[src/rtl/simd_pkg.sv]
// simd_pkg
// Shared types and constants for the command dispatcher and its scoreboard.
//   cmd_t        : command word {op, dst, src_a, src_b}
//   OP_NOP       : consumed from the queue without touching any unit
//   OP_SYNC      : barrier, consumed only once every unit is idle
//   disp_state_t : dispatcher state, also exported for observation
package simd_pkg;

  localparam int CMD_ADDR_W = 18;

  localparam logic [3:0] OP_NOP  = 4'h0;
  localparam logic [3:0] OP_SYNC = 4'hF;

  typedef struct packed {
    logic [3:0]            op;
    logic [CMD_ADDR_W-1:0] dst;
    logic [CMD_ADDR_W-1:0] src_a;
    logic [CMD_ADDR_W-1:0] src_b;
  } cmd_t;

  typedef enum logic [1:0] {
    RUN   = 2'd0,
    DRAIN = 2'd1,
    DONE  = 2'd2
  } disp_state_t;

  // True for opcodes that occupy a processing unit.
  function automatic logic is_exec_op(input logic [3:0] op);
    return (op != OP_NOP) && (op != OP_SYNC);
  endfunction

endpackage

[src/rtl/dispatch_scoreboard.sv]
// dispatch_scoreboard
// Per-unit busy/destination table used by the dispatcher to find a free unit
// and to detect data hazards against commands still in flight.
// Ports:
//   clk, rst        : clock, synchronous active-high reset (clears the table)
//   issue_onehot    : unit receiving a command at this edge (all-zero = none)
//   issue_dst       : destination address recorded for that unit
//   unit_done       : per-unit completion pulses; ignored on idle units
//   head_dst/src_a/src_b : operands of the current queue head
//   hazard          : some busy unit writes an address the head touches
//   any_busy        : at least one unit is busy
//   free_onehot     : lowest-index idle unit (all-zero when the pool is full)
// All outputs reflect the table as registered at the start of the cycle.
module dispatch_scoreboard
  import simd_pkg::*;
#(
  parameter int N_UNITS = 4,
  parameter int ADDR_W  = CMD_ADDR_W
) (
  input  logic               clk,
  input  logic               rst,
  input  logic [N_UNITS-1:0] issue_onehot,
  input  logic [ADDR_W-1:0]  issue_dst,
  input  logic [N_UNITS-1:0] unit_done,
  input  logic [ADDR_W-1:0]  head_dst,
  input  logic [ADDR_W-1:0]  head_src_a,
  input  logic [ADDR_W-1:0]  head_src_b,
  output logic               hazard,
  output logic               any_busy,
  output logic [N_UNITS-1:0] free_onehot
);

  logic [N_UNITS-1:0] busy_q;
  logic [ADDR_W-1:0]  dst_q [N_UNITS];
  logic [N_UNITS-1:0] free_vec;

  // Issue only targets idle units, so a done pulse on the same unit in the
  // same cycle is necessarily spurious; letting the issue win is correct.
  always_ff @(posedge clk) begin
    if (rst) begin
      busy_q <= '0;
      for (int k = 0; k < N_UNITS; k++) begin
        dst_q[k] <= '0;
      end
    end else begin
      for (int k = 0; k < N_UNITS; k++) begin
        if (issue_onehot[k]) begin
          busy_q[k] <= 1'b1;
          dst_q[k]  <= issue_dst;
        end else if (unit_done[k]) begin
          busy_q[k] <= 1'b0;
        end
      end
    end
  end

  // Exact base-address match against every in-flight destination covers
  // both read-after-write and write-after-write.
  always_comb begin
    hazard = 1'b0;
    for (int k = 0; k < N_UNITS; k++) begin
      if (busy_q[k] && ((dst_q[k] == head_dst) ||
                        (dst_q[k] == head_src_a) ||
                        (dst_q[k] == head_src_b))) begin
        hazard = 1'b1;
      end
    end
  end

  assign any_busy = |busy_q;
  assign free_vec = ~busy_q;
  // Isolate the lowest set bit: x & (-x).
  assign free_onehot = free_vec & (~free_vec + {{(N_UNITS-1){1'b0}}, 1'b1});

endmodule

[src/rtl/cmd_dispatcher.sv]
// cmd_dispatcher
// Pulls commands from a first-word-fall-through queue and issues each one to
// the lowest-index idle processing unit, holding the head while it conflicts
// with an in-flight command. OP_SYNC waits for the whole pool to drain.
// Ports:
//   i_clk, i_rst     : clock, synchronous active-high reset
//   i_queue_cmd      : queue head, valid while !i_queue_empty
//   i_queue_empty    : queue empty flag
//   o_rd_queue       : pop strobe (combinational), head advances next cycle
//   o_unit_valid     : registered one-hot issue pulse
//   o_unit_cmd       : command broadcast to the units alongside o_unit_valid
//   i_unit_done      : per-unit completion pulses
//   o_finished_task  : queue empty and pool idle (registered)
//   o_stall_cycles   : saturating count of cycles a valid head was held
//   o_dbg_state      : current dispatcher state
//
// Handshake: the queue side is valid/ready with valid = !i_queue_empty and
// ready = o_rd_queue; a transfer happens in a cycle where both are high and
// the FIFO presents the next word the following cycle. o_rd_queue never rises
// without valid and never depends on the head changing within the cycle.
module cmd_dispatcher
  import simd_pkg::*;
#(
  parameter int N_UNITS = 4,
  parameter int ADDR_W  = CMD_ADDR_W
) (
  input  logic               i_clk,
  input  logic               i_rst,
  input  cmd_t               i_queue_cmd,
  input  logic               i_queue_empty,
  output logic               o_rd_queue,
  output logic [N_UNITS-1:0] o_unit_valid,
  output cmd_t               o_unit_cmd,
  input  logic [N_UNITS-1:0] i_unit_done,
  output logic               o_finished_task,
  output logic [31:0]        o_stall_cycles,
  output disp_state_t        o_dbg_state
);

  disp_state_t        state_q;
  disp_state_t        state_d;
  logic               head_valid;
  logic               hazard;
  logic               any_busy;
  logic [N_UNITS-1:0] free_onehot;
  logic [N_UNITS-1:0] issue_onehot;
  logic               rd_queue;
  logic [N_UNITS-1:0] unit_valid_q;
  cmd_t               unit_cmd_q;
  logic [31:0]        stall_q;

  assign head_valid = !i_queue_empty;

  dispatch_scoreboard #(
    .N_UNITS (N_UNITS),
    .ADDR_W  (ADDR_W)
  ) u_scoreboard (
    .clk          (i_clk),
    .rst          (i_rst),
    .issue_onehot (issue_onehot),
    .issue_dst    (i_queue_cmd.dst),
    .unit_done    (i_unit_done),
    .head_dst     (i_queue_cmd.dst),
    .head_src_a   (i_queue_cmd.src_a),
    .head_src_b   (i_queue_cmd.src_b),
    .hazard       (hazard),
    .any_busy     (any_busy),
    .free_onehot  (free_onehot)
  );

  // State register.
  always_ff @(posedge i_clk) begin
    if (i_rst) begin
      state_q <= RUN;
    end else begin
      state_q <= state_d;
    end
  end

  // Next-state logic. Only RUN decodes the head; a head that shows up in
  // DRAIN or DONE first moves the FSM back to RUN.
  always_comb begin
    state_d = state_q;
    case (state_q)
      RUN: begin
        if (!head_valid) state_d = DRAIN;
      end
      DRAIN: begin
        if (head_valid)     state_d = RUN;
        else if (!any_busy) state_d = DONE;
      end
      DONE: begin
        if (head_valid) state_d = RUN;
      end
      default: state_d = RUN;
    endcase
  end

  // Output decode: pop strobe and the unit selected for this cycle's issue.
  always_comb begin
    rd_queue     = 1'b0;
    issue_onehot = '0;
    if (!i_rst && (state_q == RUN) && head_valid) begin
      if (i_queue_cmd.op == OP_NOP) begin
        rd_queue = 1'b1;
      end else if (i_queue_cmd.op == OP_SYNC) begin
        rd_queue = !any_busy;
      end else if (is_exec_op(i_queue_cmd.op) && !hazard && (free_onehot != '0)) begin
        rd_queue     = 1'b1;
        issue_onehot = free_onehot;
      end
    end
  end

  // Registered issue pulse, broadcast command and stall counter.
  always_ff @(posedge i_clk) begin
    if (i_rst) begin
      unit_valid_q <= '0;
      unit_cmd_q   <= '0;
      stall_q      <= '0;
    end else begin
      unit_valid_q <= issue_onehot;
      if (issue_onehot != '0) begin
        unit_cmd_q <= i_queue_cmd;
      end
      if (head_valid && !rd_queue && (stall_q != 32'hFFFF_FFFF)) begin
        stall_q <= stall_q + 32'd1;
      end
    end
  end

  assign o_rd_queue      = rd_queue;
  assign o_unit_valid    = unit_valid_q;
  assign o_unit_cmd      = unit_cmd_q;
  assign o_finished_task = (state_q == DONE);
  assign o_stall_cycles  = stall_q;
  assign o_dbg_state     = state_q;

endmodule

[config.mk]
export PLATFORM = asap7
export DESIGN_NAME = cmd_dispatcher
export DESIGN_NICKNAME = d
export VERILOG_FILES = /design/src/rtl/simd_pkg.sv /design/src/rtl/dispatch_scoreboard.sv /design/src/rtl/cmd_dispatcher.sv
export SDC_FILE = /design/constraint.sdc
export NUM_CORES = 1
export LEC_CHECK = 0
export ABC_AREA = 1
export ABC_CLOCK_PERIOD_IN_PS = 350
export BUFFER_PORTS_ARGS = -buffer_cell BUFx2_ASAP7_75t_R
export CAP_MARGIN = 20
export CORE_UTILIZATION = 40
export CORNER = TC
export CTS_CLUSTER_SIZE = 30
export DETAILED_ROUTE_END_ITERATION = 16
export PLACE_DENSITY_LB_ADDON = 0.05
export SKIP_CTS_REPAIR_TIMING = 1
export SLEW_MARGIN = 5
export SYNTH_ARGS = -nofsm -noshare
export SYNTH_HDL_FRONTEND = slang
export SYNTH_SLANG_ARGS = --single-unit
export TNS_END_PERCENT = 5
[constraint.sdc]
# times in ps, capacitances in fF
create_clock -name i_clk -period 350 [get_ports i_clk]
set_input_delay 35 -clock i_clk [delete_from_list [all_inputs] [get_ports i_clk]]
set_output_delay 35 -clock i_clk [all_outputs]
set_load 3 [all_outputs]
# ---- Word level (Yosys, flattened, before mapping)
# Memory sizes are Yosys's and may differ from the RTL's.
# Index checks and enable logic that the tools add are counted.
dict set report word_totals {
  ramBits 72
  output_inout_bits 98
  memories 1
  ff_bits 100
  inputBits 65
}
dict set report op_classes {
  reduce_logical 35
  n_mux 43
  n_addsub 2
  eq_ne 20
  bitwise_logic 7
}
# name words word_bits read_ports rd_ports_with_merged_regs wr line_no
set memory_table {}
lappend memory_table {u_scoreboard.dst_q 4 18 4 0 4 dispatch_scoreboard.sv:34} ;# logic [ADDR_W-1:0] dst_q [N_UNITS];
# op n
set op_table {}
lappend op_table {{$eq A18 B18 Y1} 12}
lappend op_table {{$mux W18} 4}
lappend op_table {{$add A32 B1 Y32 const B} 1}
lappend op_table {{$ne A32 B32 Y1 const B} 1}
lappend op_table {{$mux W1} 30}
lappend op_table {{$mux W4} 4}
lappend op_table {{$reduce_bool A4 Y1} 3}
lappend op_table {{$logic_and A1 B1 Y1} 11}
lappend op_table {{$logic_or A1 B1 Y1} 8}
lappend op_table {{$mux W2} 4}
lappend op_table {{$not A4 Y4} 2}
lappend op_table {{$reduce_bool A2 Y1} 4}
lappend op_table {{$pmux W2 S3} 1}
lappend op_table {{$logic_not A1 Y1} 5}
lappend op_table {{$add A4 B1 Y4 const B} 1}
lappend op_table {{$and A4 B4 Y4} 1}
lappend op_table {{$eq A4 B4 Y1 const B} 1}
lappend op_table {{$logic_not A4 Y1} 1}
lappend op_table {{$ne A2 B2 Y1 const B} 2}
lappend op_table {{$ne A4 B4 Y1 const B} 1}
lappend op_table {{$or A1 B1 Y1} 4}
lappend op_table {{$reduce_or A4 Y1} 1}
lappend op_table {{$ne A3 B3 Y1 const B} 1}
lappend op_table {{$reduce_and A3 Y1} 1}
lappend op_table {{3 further kinds} 3}

# ---- Longest topological paths before layout
# Gate-level depths: netlist of run 1.
dict set report logic_depth {
  depth_word 19
  mapped_depth 17
  ltp_nobuf 14
}

# ---- Cells and area by module
# A second synthesis of run 1 with hierarchy kept.
dict set report unflattened {
  cells_unflattened 1396
  hier_area_um2 177.118
}
# mod instances area_per_inst_um2 cells_each
set modules_own_cells {}
lappend modules_own_cells {dispatch_scoreboard 1 100.631 788}
lappend modules_own_cells {cmd_dispatcher 1 76.487 608}

# ---- Worst setup path before layout of run 1
# OpenSTA, ideal clock, no wires.
dict set report synth_timing {
  path_kind {flip-flop to flip-flop}
  startpoint {register stall_q[0] (netlist: o_stall_cycles[0])}
  endpoint {register stall_q[31] (netlist: o_stall_cycles[31])}
  setup_ps 20.6
  required_ps 329.4
  path_stages_with_launch 16
  slack_ps -50.3
  n_path_buf 2
  synth_period_minus_slack_ps 400.3
  arrival_time_ps 379.7
  path_cell_list {DFFHQNx1 -> NOR2x1 -> AND2x2 -> NAND2x1 -> OR3x1 -> NOR2x1 -> AND3x1 -> BUFx3 -> INVx3 -> NOR2x2 -> AOI21x1 -> INVx1 -> AOI21x1 -> BUFx6f -> NOR2x1 -> NOR2x1}
}
dict set report synth_via {
  elab_chain_cells 2
  word_cells_on_any_way 3
  classes_between {1 x add/sub; 1 x eq/ne; 1 x reduce/logical}
}
# element line_no
set synth_rtl {}
lappend synth_rtl {{start, declared} cmd_dispatcher.sv:50} ;# logic [31:0] stall_q;
lappend synth_rtl {{start signal, assigned} cmd_dispatcher.sv:127} ;# stall_q <= stall_q + 32'd1;
lappend synth_rtl {{branches (longest 2 deep; another with $add A32 B1 Y32)} --}
# Parallel ways; which one is timed is not known.
# A chain may end at the register's enable or synchronous reset.

==> results of run 1 <==
==> sequential cells by signal (all words and copies together) (netlist names) <==
name / flops
o_stall_cycles: 32
o_dbg_state: 2
u_scoreboard.busy_q: 4
o_unit_cmd: 58
u_scoreboard.dst_q: 72
o_unit_valid: 4
==> routing by layer <==
layer  share of wire, %  wire length, microns
M3                   45                  2381
M4                  8.8                   464
M2                   44                  2292
M5                  2.3                   119
M7                    0                     0
M6                    0                     0
==> cell usage after synthesis (2+ instances only) <==
master / n / area share [%]
NAND2x2: 2 / 0.17
OA21x2: 3 / 0.18
NOR2x1: 204 / 10
NOR2x2: 13 / 1.1
XNOR2x2: 46 / 4.3
AND4x1: 17 / 1.0
XOR2x2: 69 / 6.4
OR3x1: 3 / 0.15
OAI21x1: 108 / 7.3
DFFHQNx1: 172 / 29
BUFx3: 48 / 2.4
INVx1: 211 / 5.4
BUFx6f: 10 / 0.85
AOI22x1: 37 / 3.1
XNOR2x1: 8 / 0.82
NAND3x2: 2 / 0.34
OAI22x1: 58 / 4.9
OA22x2: 5 / 0.42
NAND2x1: 92 / 4.7
AND2x2: 65 / 3.3
AOI21x1: 37 / 2.5
BUFx2: 60 / 2.5
AO21x1: 7 / 0.36
AO22x1: 43 / 3.3
AND3x1: 19 / 0.97
BUFx4f: 3 / 0.20
NOR3x1: 11 / 1.0
INVx2: 5 / 0.17
NAND3x1: 17 / 1.6
==> cell families after synthesis <==
kind of cell	share of synthesized area, %
AND/OR/NAND/NOR	25.13
buffers and inverters	11.64
AO/OA/AOI/OAI	22.46
flip-flops	29.22
XOR/XNOR	11.56
==> stage by stage <==
stage | total power [W] | utilization [%] | instances
after floorplan | 0.0009508 | - | 1383
after global placement | 0.001066 | 47.55 | 1815
after detailed placement | 0.001067 | 47.55 | 1815
after CTS | 0.001634 | 49.02 | 1846
after global routing | 0.001704 | 51.24 | 1932
final | 0.001658 | 51.24 | 1932
==> cell type report <==
cell class	instances	area, sq um
clock inverters	4	0.5686
flip-flops and latches	172	50.39
fillers	2348	206.9
repair buffers	487	44.28
clock buffers	27	5.672
inverters	217	9.725
multi-input cells	873	102.4
well taps	152	4.432
==> worst max-delay path: stages (launching register included) <==
cell	delay, ps
DFFHQNx2	81
XOR2x2	45
NAND2x1	11
OR3x1	32
NOR3x1	17
OAI21x1	18
NAND3x2	29
NOR2x2	18
BUFx6f	20
AOI21x1	14
BUFx3	21
NOR2x1	9
BUFx3	21
==> placed cells by master (no fill, tap or decap), types with 6 or more instances in the layout <==
| cell type | netlist | layout |
|---|---|---|
| NAND2x1 | 92 | 89 |
| AO21x1 | 7 | 6 |
| OAI22x1 | 58 | 58 |
| BUFx10 | 0 | 24 |
| AND2x4 | 0 | 8 |
| NOR3x1 | 11 | 11 |
| XNOR2x1 | 8 | 8 |
| NOR2x1 | 204 | 202 |
| XOR2x2 | 69 | 69 |
| AND2x2 | 65 | 56 |
| AO22x1 | 43 | 43 |
| INVx2 | 5 | 8 |
| AOI22x1 | 37 | 37 |
| BUFx6f | 10 | 52 |
| INVx1 | 211 | 206 |
| DFFHQNx2 | 0 | 16 |
| NOR2x2 | 13 | 15 |
| BUFx3 | 48 | 203 |
| BUFx2 | 60 | 223 |
| AND4x1 | 17 | 17 |
| DFFHQNx1 | 172 | 156 |
| NAND3x1 | 17 | 17 |
| AOI21x1 | 37 | 37 |
| AND3x1 | 19 | 19 |
| XNOR2x2 | 46 | 46 |
| OAI21x1 | 108 | 108 |
==> report_power, final <==
part / switching, W / internal [W]
registers: 0.0000171 / 0.000624
logic: 0.000240 / 0.000198
clock network: 0.000236 / 0.000343
==> final timing paths <==
kind / to / slack, ps / cells past startpoint
worst max-delay path: o_rd_queue / -120 / 12
worst min-delay path: u_scoreboard.dst_q[0][11]$_SDFFCE_PN0P_ / 10 / 4
worst max register to register: o_unit_cmd[54]$_SDFFE_PP0P_ / -78 / 17
worst min register to register: o_stall_cycles[19]$_SDFFE_PP0P_ / 67 / 3
==> impl_results.md, run 1 <==
* Num CTS Buffers at 17
* WP data required at 315 ps
* Gr usage total at 11.77%
* Avg Inst Size Synth at 0.1241 sq um
* CTS max path bufs at 2
* Detail Route Antenna Nets at 0
* Grt M2 use at 29.54%
* Setup_tns at -9314 ps
* Antenna diodes at 0
* Synth unique cells at 37
* Ys Warns at 1
* Routability-driven placement congestion ratio at 0.6204
* Setup ws final at -119.8 ps
* First-pass GRT wire length at 7056 microns
* WHS at 9.646 ps
* Synth Cell Area at 171.7 sq um
* Proportion of layout cells with a drive suffix above 1 at 42.53%
* Clock Latency Late Sink at 93 ps
* Post-synth ARST share at 0%
* Seq/Total Area, Yosys at 29.22%
* Number of I/O pins at 163
* Clk pin slew, worst setup/hold paths at 18 ps
* Synthesized net count at 1,448
* Relative slew margins at 62.45%
* Max cap viols at 0
* Drt drc at 0
* DP HPWL at 3859 microns
* Setup Skew at 6.108 ps
* Final Hold Viols at 0
* Leak pwr at 209.1 nW
* Arr. time, crit path at 435 ps
* Post-layout minimum cycle time at 469.8 ps
* Vias post-DR at 13,391
* M4 Track Usage GR at 3.424%
* Die Ht at 22.72 microns
* Core region area at 424.4 sq um
* Largest net degree at the start of global routing at 74
* Grt total ovfl at 0
* Vias in the first global route at 11,341
* Pins Over Slew Limit at 0
* Design area at 217.4 sq um
* P&R area growth vs syn at 26.68%
* Num rows at 76
* # nets final at 1,833
* Status: finished, violations left
* # port buffers at 162
* Syn Inst Count at 1,383
* Placed cell areas at 201.8 sq um
* Clk sink count at 172
* Main flop type after synthesis: DFFHQNx1
* FF+latch count, synth at 172
* Die X at 22.72 microns
* CTS tree: built
* H-tree depth at 4
* Crit Path Max Fanout at 6
* Hold WC Path Type: in2reg
* Hold_sp: i_queue_cmd[47]
* Root Driver: BUFx4
* Power density over the cells at 7627 nW/um^2
* Die ar. at 516.0 sq um
* Reg2reg start: u_scoreboard.dst_q[0][13]$_SDFFCE_PN0P_
* M3 global-route usage at 21.94%
* Drt first pass iters at 7
* Initial Util at 40.45%
* Failing checks: negative setup slack
* Post-Route WL at 5257 microns
* Fin crit share at 134.2%
* CP Launch Type: flip-flop
* Peak VDD IR at 0.003764 V
* Setup violations, final at 169
* RSZ-0062 raised after global routing: true
* Crit path from: u_scoreboard.dst_q[0][14]$_SDFFCE_PN0P_
* Post-Place Worst Slack at -65.94 ps
* CP Capture Type: output port
* Tightest Pin Transition at 120.2 ps
* Max Fclk at 2128 MHz
* Drt via density at 6.931
* DRT iter0 DRCs at 133
* CP Class: reg2out
* WL/cell at 2.721 microns
* Global route hottest layer: M2
No activity file was read; power rests on OpenSTA's default activity.
==> inputs of run 2 (changes only) <==
Settings changed: CELL_PAD_IN_SITES_DETAIL_PLACEMENT set to 0, CELL_PAD_IN_SITES_GLOBAL_PLACEMENT set to 1, CORE_MARGIN set to 1.2.
==> impl_results.md, run 2 (synthesis gave the netlist of run 1 again) <==
* Reg2reg start: u_scoreboard.dst_q[1][15]$_SDFFCE_PN0P_
* Hold_sp: i_queue_cmd[49]
* Tightest Pin Transition at 310.2 ps (+190.1 ps)
* RSZ-0062 raised after global routing: true
* Clk sink count at 172 (unchanged)
* Clk pin slew, worst setup/hold paths at 18 ps (about the same)
* CTS max path bufs at 2 (unchanged)
* Crit path from: u_scoreboard.dst_q[0][12]$_SDFFCE_PN0P_
* DRT iter0 DRCs at 122 (-8.3%)
* DP HPWL at 3950 microns (+2.4%)
* Crit Path Max Fanout at 3 (-3)
* Setup violations, final at 169 (unchanged)
* Area of the multi-input gates at 102.2 sq um (-0.19%)
* CP Launch Type: flip-flop
* Antenna diodes at 0 (unchanged)
* Max reg flops at 72 (unchanged)
* Fill cells at 2,373 (+1.1%)
* First-pass GRT wire length at 7174 microns (+1.7%)
* Arr. time, crit path at 435 ps (about the same)
* Drt via density at 6.961 (+0.43%)
* Proportion of layout cells with a drive suffix above 1 at 41.79% (-0.74 points)
* Initial Util at 40.55% (+0.11 points)
* Commonest non-fill, non-tap cell in the layout: BUFx2
* WP data required at 315 ps (about the same)
* P&R area growth vs syn at 25.85%
* Hold WC Path Type: in2reg
* WHS at 7.617 ps (-2.029 ps)
* CTS tree: built
* Clock Latency Late Sink at 94 ps (about the same)
* Die Ht at 23.12 microns (+1.8%)
* CP Class: reg2out
* Peak VDD IR at 0.003367 V (-11%)
* Num CTS Buffers at 17 (unchanged)
* H-tree depth at 4 (unchanged)
* Post-Route WL at 5236 microns (-0.40%)
* CP peak stage delay at 60 ps (-21 ps)
* Setup Skew at 8.171 ps (+2.063 ps)
* Status: finished, violations left
* Most frequent cells in the layout: BUFx2 (219), BUFx3 (207), INVx1 (205)
* Root Driver: BUFx4
* Post-layout minimum cycle time at 469.6 ps (-0.2130 ps)
* Most used cell, CP: NOR2x1
* Design area at 216.0 sq um (-0.66%)
* Max Fclk at 2129 MHz (about the same)
* Core region area at 423.3 sq um (-0.26%)
* Post-Place Worst Slack at -77.89 ps (-11.95 ps)
* Critical Path, Cell by Cell: BUFx6f > XNOR2x2 > NOR2x1 > NAND2x1 > NOR2x1 > NAND3x1 > NAND2x1 > OAI21x1 > NAND3x2 > NOR2x2 > BUFx6f > AOI21x1 > BUFx3 > NOR2x1 > BUFx3
* Failing checks: negative setup slack
* CP max-delay cell: DFFHQNx1
* Placed cell areas at 202.8 sq um (+0.49%)
* Leak pwr at 205.5 nW (-1.7%)
* Die ar. at 534.3 sq um (+3.6%)
* Gr usage total at 11.38% (-0.39 points)
* Largest net degree at the start of global routing at 69 (-6.8%)
* WL/cell at 2.713 microns (-0.30%)
* CP Capture Type: output port
* Setup ws final at -119.6 ps (+0.2130 ps)
* Pins Over Slew Limit at 0 (unchanged)
* # nets final at 1,830 (-0.16%)
* Final Hold Viols at 0 (unchanged)
* Number of I/O pins at 163 (unchanged)
* Grt total ovfl at 0 (unchanged)
* Drt drc at 0 (unchanged)
* Vias in the first global route at 11,451 (+0.97%)
* Fin crit share at 134.2% (about the same)
* CP top delay family: simple AND/OR/NAND/NOR gates
* Relative slew margins at 3.054% (-59 points)
* Drt first pass iters at 4 (-3)
* Most flops, register: u_scoreboard.dst_q
* FF/Latch Area at 50.21 sq um (-0.35%)
* WP buf/inv at 4 (+1)
* Routability-driven placement congestion ratio at 0.6011 (-3.1%)
* Num rows at 76 (unchanged)
* Die X at 23.12 microns (+1.8%)
* # port buffers at 162 (unchanged)
* Max cap viols at 0 (unchanged)
* Detail Route Antenna Nets at 0 (unchanged)
* Vias post-DR at 13,434 (+0.32%)
* Power, Total at 0.001614 W (-2.7%)
* Power density over the cells at 7470 nW/um^2 (-2.1%)
-- run 2: cell count changes in the layout (fill, tap and decap cells not counted), moves of 2 or more --
cell,before,now
INVx5,1,3
AND2x2,56,59
BUFx10,24,22
DFFHQNx2,16,4
AND2x4,8,5
BUFx3,203,207
DFFHQNx1,156,168
BUFx12f,4,2
BUFx24,4,2
BUFx2,223,219
-- run 2: per-layer routing --
metal,vias up,wire length [microns],global-route usage [%]
M7,-,3,0
M6,2,0,0
M5,2,127,2.847
M4,129,496,3.644
M3,744,2431,21.40
M2,7441,2177,27.73
M1,5116,-,-
-- run 2: stage by stage --
| stage | utilization, % | TNS [ps] | std cells |
|---|---|---|---|
| final | 51.03 | -11449 | 1930 |
| after global routing | 51.03 | -13385 | 1930 |
| after CTS | 49.32 | -9356 | 1857 |
| after detailed placement | 47.91 | -9927 | 1825 |
| after global placement | 47.91 | -9614 | 1825 |
| after floorplan | - | -4438 | 1383 |
-- run 2: final timing paths --
check	end	slack, ps	cells after the start
worst max-delay path	o_rd_queue	-120	15
worst min-delay path	u_scoreboard.dst_q[3][13]$_SDFFCE_PN0P_	8	4
worst max register to register	o_unit_cmd[29]$_SDFFE_PP0P_	-110	18
worst min register to register	o_unit_cmd[12]$_SDFFE_PP0P_	67	3
-- run 2: final cells by class --
class / count / area share (%)
tap: 152 / 2.052
timing repair buffer: 484 / 20.12
clock inverter: 8 / 0.5602
sequential: 172 / 23.25
inverter: 217 / 4.509
clock buffer: 24 / 2.207
multi-input combinational: 873 / 47.31
-- run 2: worst reg2reg max path, stage by stage (launching register included) --
cell and delay [ps]:
DFFHQNx2 76, BUFx3 29, OAI21x1 13, NOR2x1 16, NAND2x1 14, NOR2x1 14, NAND3x1 16, NAND2x1 13
OAI21x1 29, NAND3x2 21, BUFx3 24, BUFx3 17, AOI211x1 23, NOR2x2 19, NAND2x2 26, BUFx6f 27
BUFx10 35, OAI21x1 12, NOR2x1 16
-- run 2: power breakdown --
part           leakage [nW]  internal [W]  total [W]  switching (W)
clock                  8.09      0.000295   0.000539       0.000244
sequential             38.4      0.000624   0.000642      0.0000181
combinational           159      0.000196   0.000433       0.000236
total                   205       0.00111    0.00161       0.000498
==> inputs of run 3 (changes only) <==
Settings changed: ABC_AREA 1 to not set, SYNTH_HIERARCHICAL set to 1, SYNTH_MINIMUM_KEEP_SIZE set to 0.
==> impl_results.md, run 3 <==
* Setup Skew at 8.829 ps (+0.6581 ps)
* Post-synthesis adder-cell area fraction at 0% (unchanged)
* Fill cells at 2,002 (-16%)
* Setup violations, final at 171 (+1.2%)
* Status: finished, violations left
* Ys Warns at 33 (+32)
* Setup ws final at -145.3 ps (-25.67 ps)
* Post-synth top area cell: DFFHQNx1
* Main flop type after synthesis: DFFHQNx1
* Arr. time, crit path at 573 ps (+139 ps)
* Num rows at 70 (-7.9%)
* CTS max path bufs at 2 (unchanged)
* Clock Latency Late Sink at 90 ps (-4 ps)
* Core region area at 362.3 sq um (-14%)
* Pins Over Slew Limit at 0 (unchanged)
* Detail Route Antenna Nets at 0 (unchanged)
* FF+latch count, synth at 172 (unchanged)
* Clk sink count at 172 (unchanged)
* WL/cell at 2.924 microns (+7.8%)
* Number of I/O pins at 163 (unchanged)
* Most frequent cells in the layout: BUFx3 (219), BUFx2 (191), DFFHQNx1 (171)
* Root Driver: BUFx4
* Synth unique cells at 38 (+2.7%)
* Hold WC Path Type: in2reg
* Seq/Total Area, Yosys at 33.87% (+4.7 points)
* Routability-driven placement congestion ratio at 0.6150 (+2.3%)
* Die Ht at 21.64 microns (-6.4%)
* Antenna diodes at 0 (unchanged)
* DRT iter0 DRCs at 225 (+84%)
* Synth Cell Area at 148.1 sq um (-14%)
* Max Fclk at 2019 MHz (-5.2%)
* Most frequent cell after synthesis: DFFHQNx1
* # nets final at 1,533 (-16%)
* DP HPWL at 3685 microns (-6.7%)
* WHS at 5.944 ps (-1.673 ps)
* Clk pin slew, worst setup/hold paths at 18 ps (about the same)
* Share of the synthesized area in the top cell type at 33.87% (+4.7 points)
* Final Hold Viols at 0 (unchanged)
* Max cap viols at 0 (unchanged)
* Area of the multi-input gates at 88.75 sq um (-13%)
* Crit Path Max Fanout at 36 (+33)
* Tightest Pin Transition at 187.5 ps (-122.8 ps)
* Drt drc at 0 (unchanged)
* Proportion of layout cells with a drive suffix above 1 at 63.34% (+22 points)
* Final core occ at 52.82% (+1.8 points)
* CP top delay family: simple AND/OR/NAND/NOR gates
* FF/Latch Area at 50.17 sq um (about the same)
* Failing checks: negative setup slack
* RSZ-0062 raised after global routing: true
* CP peak stage delay at 62 ps (+2 ps)
* Compound-Gate Fraction of Synth Area at 18.56% (-3.9 points)
* Die ar. at 468.3 sq um (-12%)
* Post-Place Worst Slack at -122.7 ps (-44.81 ps)
* Simple-gate share of the synthesized area at 20.31% (-4.8 points)
* Grt total ovfl at 0 (unchanged)
* Post-layout minimum cycle time at 495.3 ps (+25.67 ps)
* Vias post-DR at 12,073 (-10%)
* Most flops, register: u_scoreboard/dst_q
* Drt first pass iters at 4 (unchanged)
* Leak pwr at 193.6 nW (-5.8%)
* Post-synth ARST share at 0% (unchanged)
* # port buffers at 162 (unchanged)
* Power density over the cells at 7683 nW/um^2 (+2.9%)
* Num CTS Buffers at 17 (unchanged)
* WP buf/inv at 4 (unchanged)
* Drt via density at 7.448 (+7.0%)
* Initial Util at 40.87% (+0.32 points)
* Relative slew margins at 41.42% (+38 points)
* Fin crit share at 141.5% (+7.3 points)
* Vias in the first global route at 10,605 (-7.4%)
* Synth area leaders: DFFHQNx1 (34%), XOR2x2 (17%), OA211x2 (12%)
* Syn Inst Count at 1,072 (-22%)
* Synth top cells by count: DFFHQNx1 (172), OA211x2 (155), XOR2x2 (153)
* Post-Route WL at 4740 microns (-9.5%)
* H-tree depth at 4 (unchanged)
* Xor and xnor area share after synthesis at 20.58% (+9.0 points)
* Commonest non-fill, non-tap cell in the layout: BUFx3
* Die X at 21.64 microns (-6.4%)
* Max reg flops at 72 (unchanged)
* CP Launch Type: flip-flop
* Largest family of logic cells by synthesized area: XOR/XNOR gates
* Critical Path, Cell by Cell: BUFx3 > XOR2x2 > AND4x1 > AND5x1 > AND4x1 > OR4x1 > OR5x1 > AOI211x1 > BUFx3 > NAND3x1 > INVx3 > AND2x4 > INVx11 > NAND2x1 > OA211x2
* Gr usage total at 11.95% (+0.58 points)
* Largest net degree at the start of global routing at 78 (+13%)
* CP max-delay cell: DFFHQNx1
* Peak VDD IR at 0.004043 V (+20%)
* Avg Inst Size Synth at 0.1381 sq um (+11%)
* CP Class: reg2reg
* CP Capture Type: flip-flop
* Synthesized net count at 1,137 (-21%)
* WP data required at 428 ps (+113 ps)
* First-pass GRT wire length at 6622 microns (-7.7%)
* CTS tree: built
* P&R area growth vs syn at 29.25%
run 3: cell count changes after synthesis, sizes merged, moves of 31 or more:
cell / before / now
AND2: 65 / 13
AO22: 43 / 1
AOI21: 37 / 6
BUF: 121 / 60
INV: 217 / 117
NOR2: 217 / 19
OA211: 0 / 155
OAI21: 108 / 1
OAI22: 58 / 1
OR2: 0 / 65
XOR2: 69 / 153
run 3: layer usage:
layer	wire length (microns)	part of all wire [%]	vias to the layer above	track usage, %
M1	-	-	4508	-
M2	2009	42	6817	28.81
M3	2216	47	633	23.11
M4	401	8.5	115	3.917
M5	113	2.4	0	2.405
M6	0	0	0	0
M7	0	0	-	0
run 3: kinds of logic (layout without fill, tap and decap cells):
logic type,count (synthesis),in the layout
DFF,172,172
and+or+nand+nor,313,313
buffers and inverters,177,586
AOI/OAI and AO/OA,220,220
xor gates and xnor gates,190,190
run 3: per-stage QoR:
| step | instance area [sq um] | cells | power [W] | TNS [ps] |
|---|---|---|---|---|
| after global placement | 182.5 | 1556 | 0.0009528 | -18227 |
| after detailed placement | 182.5 | 1556 | 0.0009525 | -18336 |
| after global routing | 191.4 | 1621 | 0.001505 | -22870 |
| after floorplan | 150.1 | 1072 | 0.0008294 | -16736 |
| after CTS | 188.0 | 1588 | 0.001468 | -19292 |
| final | 191.4 | 1621 | 0.001471 | -21636 |
run 3: final timing paths:
path                                          startpoint                                       to  slack (ps)  cells after the start
setup reg to reg  u_scoreboard/dst_q[2][9]$_SDFFCE_PN0P_   u_scoreboard/dst_q[2][3]$_SDFFCE_PN0P_        -145                     15
hold reg to reg          o_stall_cycles[31]$_SDFFE_PP0P_          o_stall_cycles[31]$_SDFFE_PP0P_          57                      1
hold / removal                           i_queue_cmd[47]  u_scoreboard/dst_q[0][11]$_SDFFCE_PN0P_           6                      3
setup / recovery  u_scoreboard/dst_q[2][9]$_SDFFCE_PN0P_   u_scoreboard/dst_q[2][3]$_SDFFCE_PN0P_        -145                     15
run 3: cell type report:
cell class | instances | area share, %
Clock buffer | 22 | 2.377
Clock inverter | 10 | 0.4799
Multi-Input combinational cell | 723 | 46.37
Timing Repair Buffer | 437 | 19.44
Inverter | 117 | 2.986
Sequential cell | 172 | 26.21
Tap cell | 140 | 2.133
run 3: power by group:
part	internal, W	switching, W
Sequential	0.000614	0.0000117
Clock	0.000285	0.000243
Combinational	0.000171	0.000145
Total	0.00107	0.000400
run 3: worst reg2reg max path: stages, from the launching register on:
cell and delay, ps:
DFFHQNx1 62, BUFx3 28, XOR2x2 33, AND4x1 38, AND5x1 42, AND4x1 35, OR4x1 21, OR5x1 25
AOI211x1 15, BUFx3 26, NAND3x1 20, INVx3 21, AND2x4 31, INVx11 15, NAND2x1 37, OA211x2 38
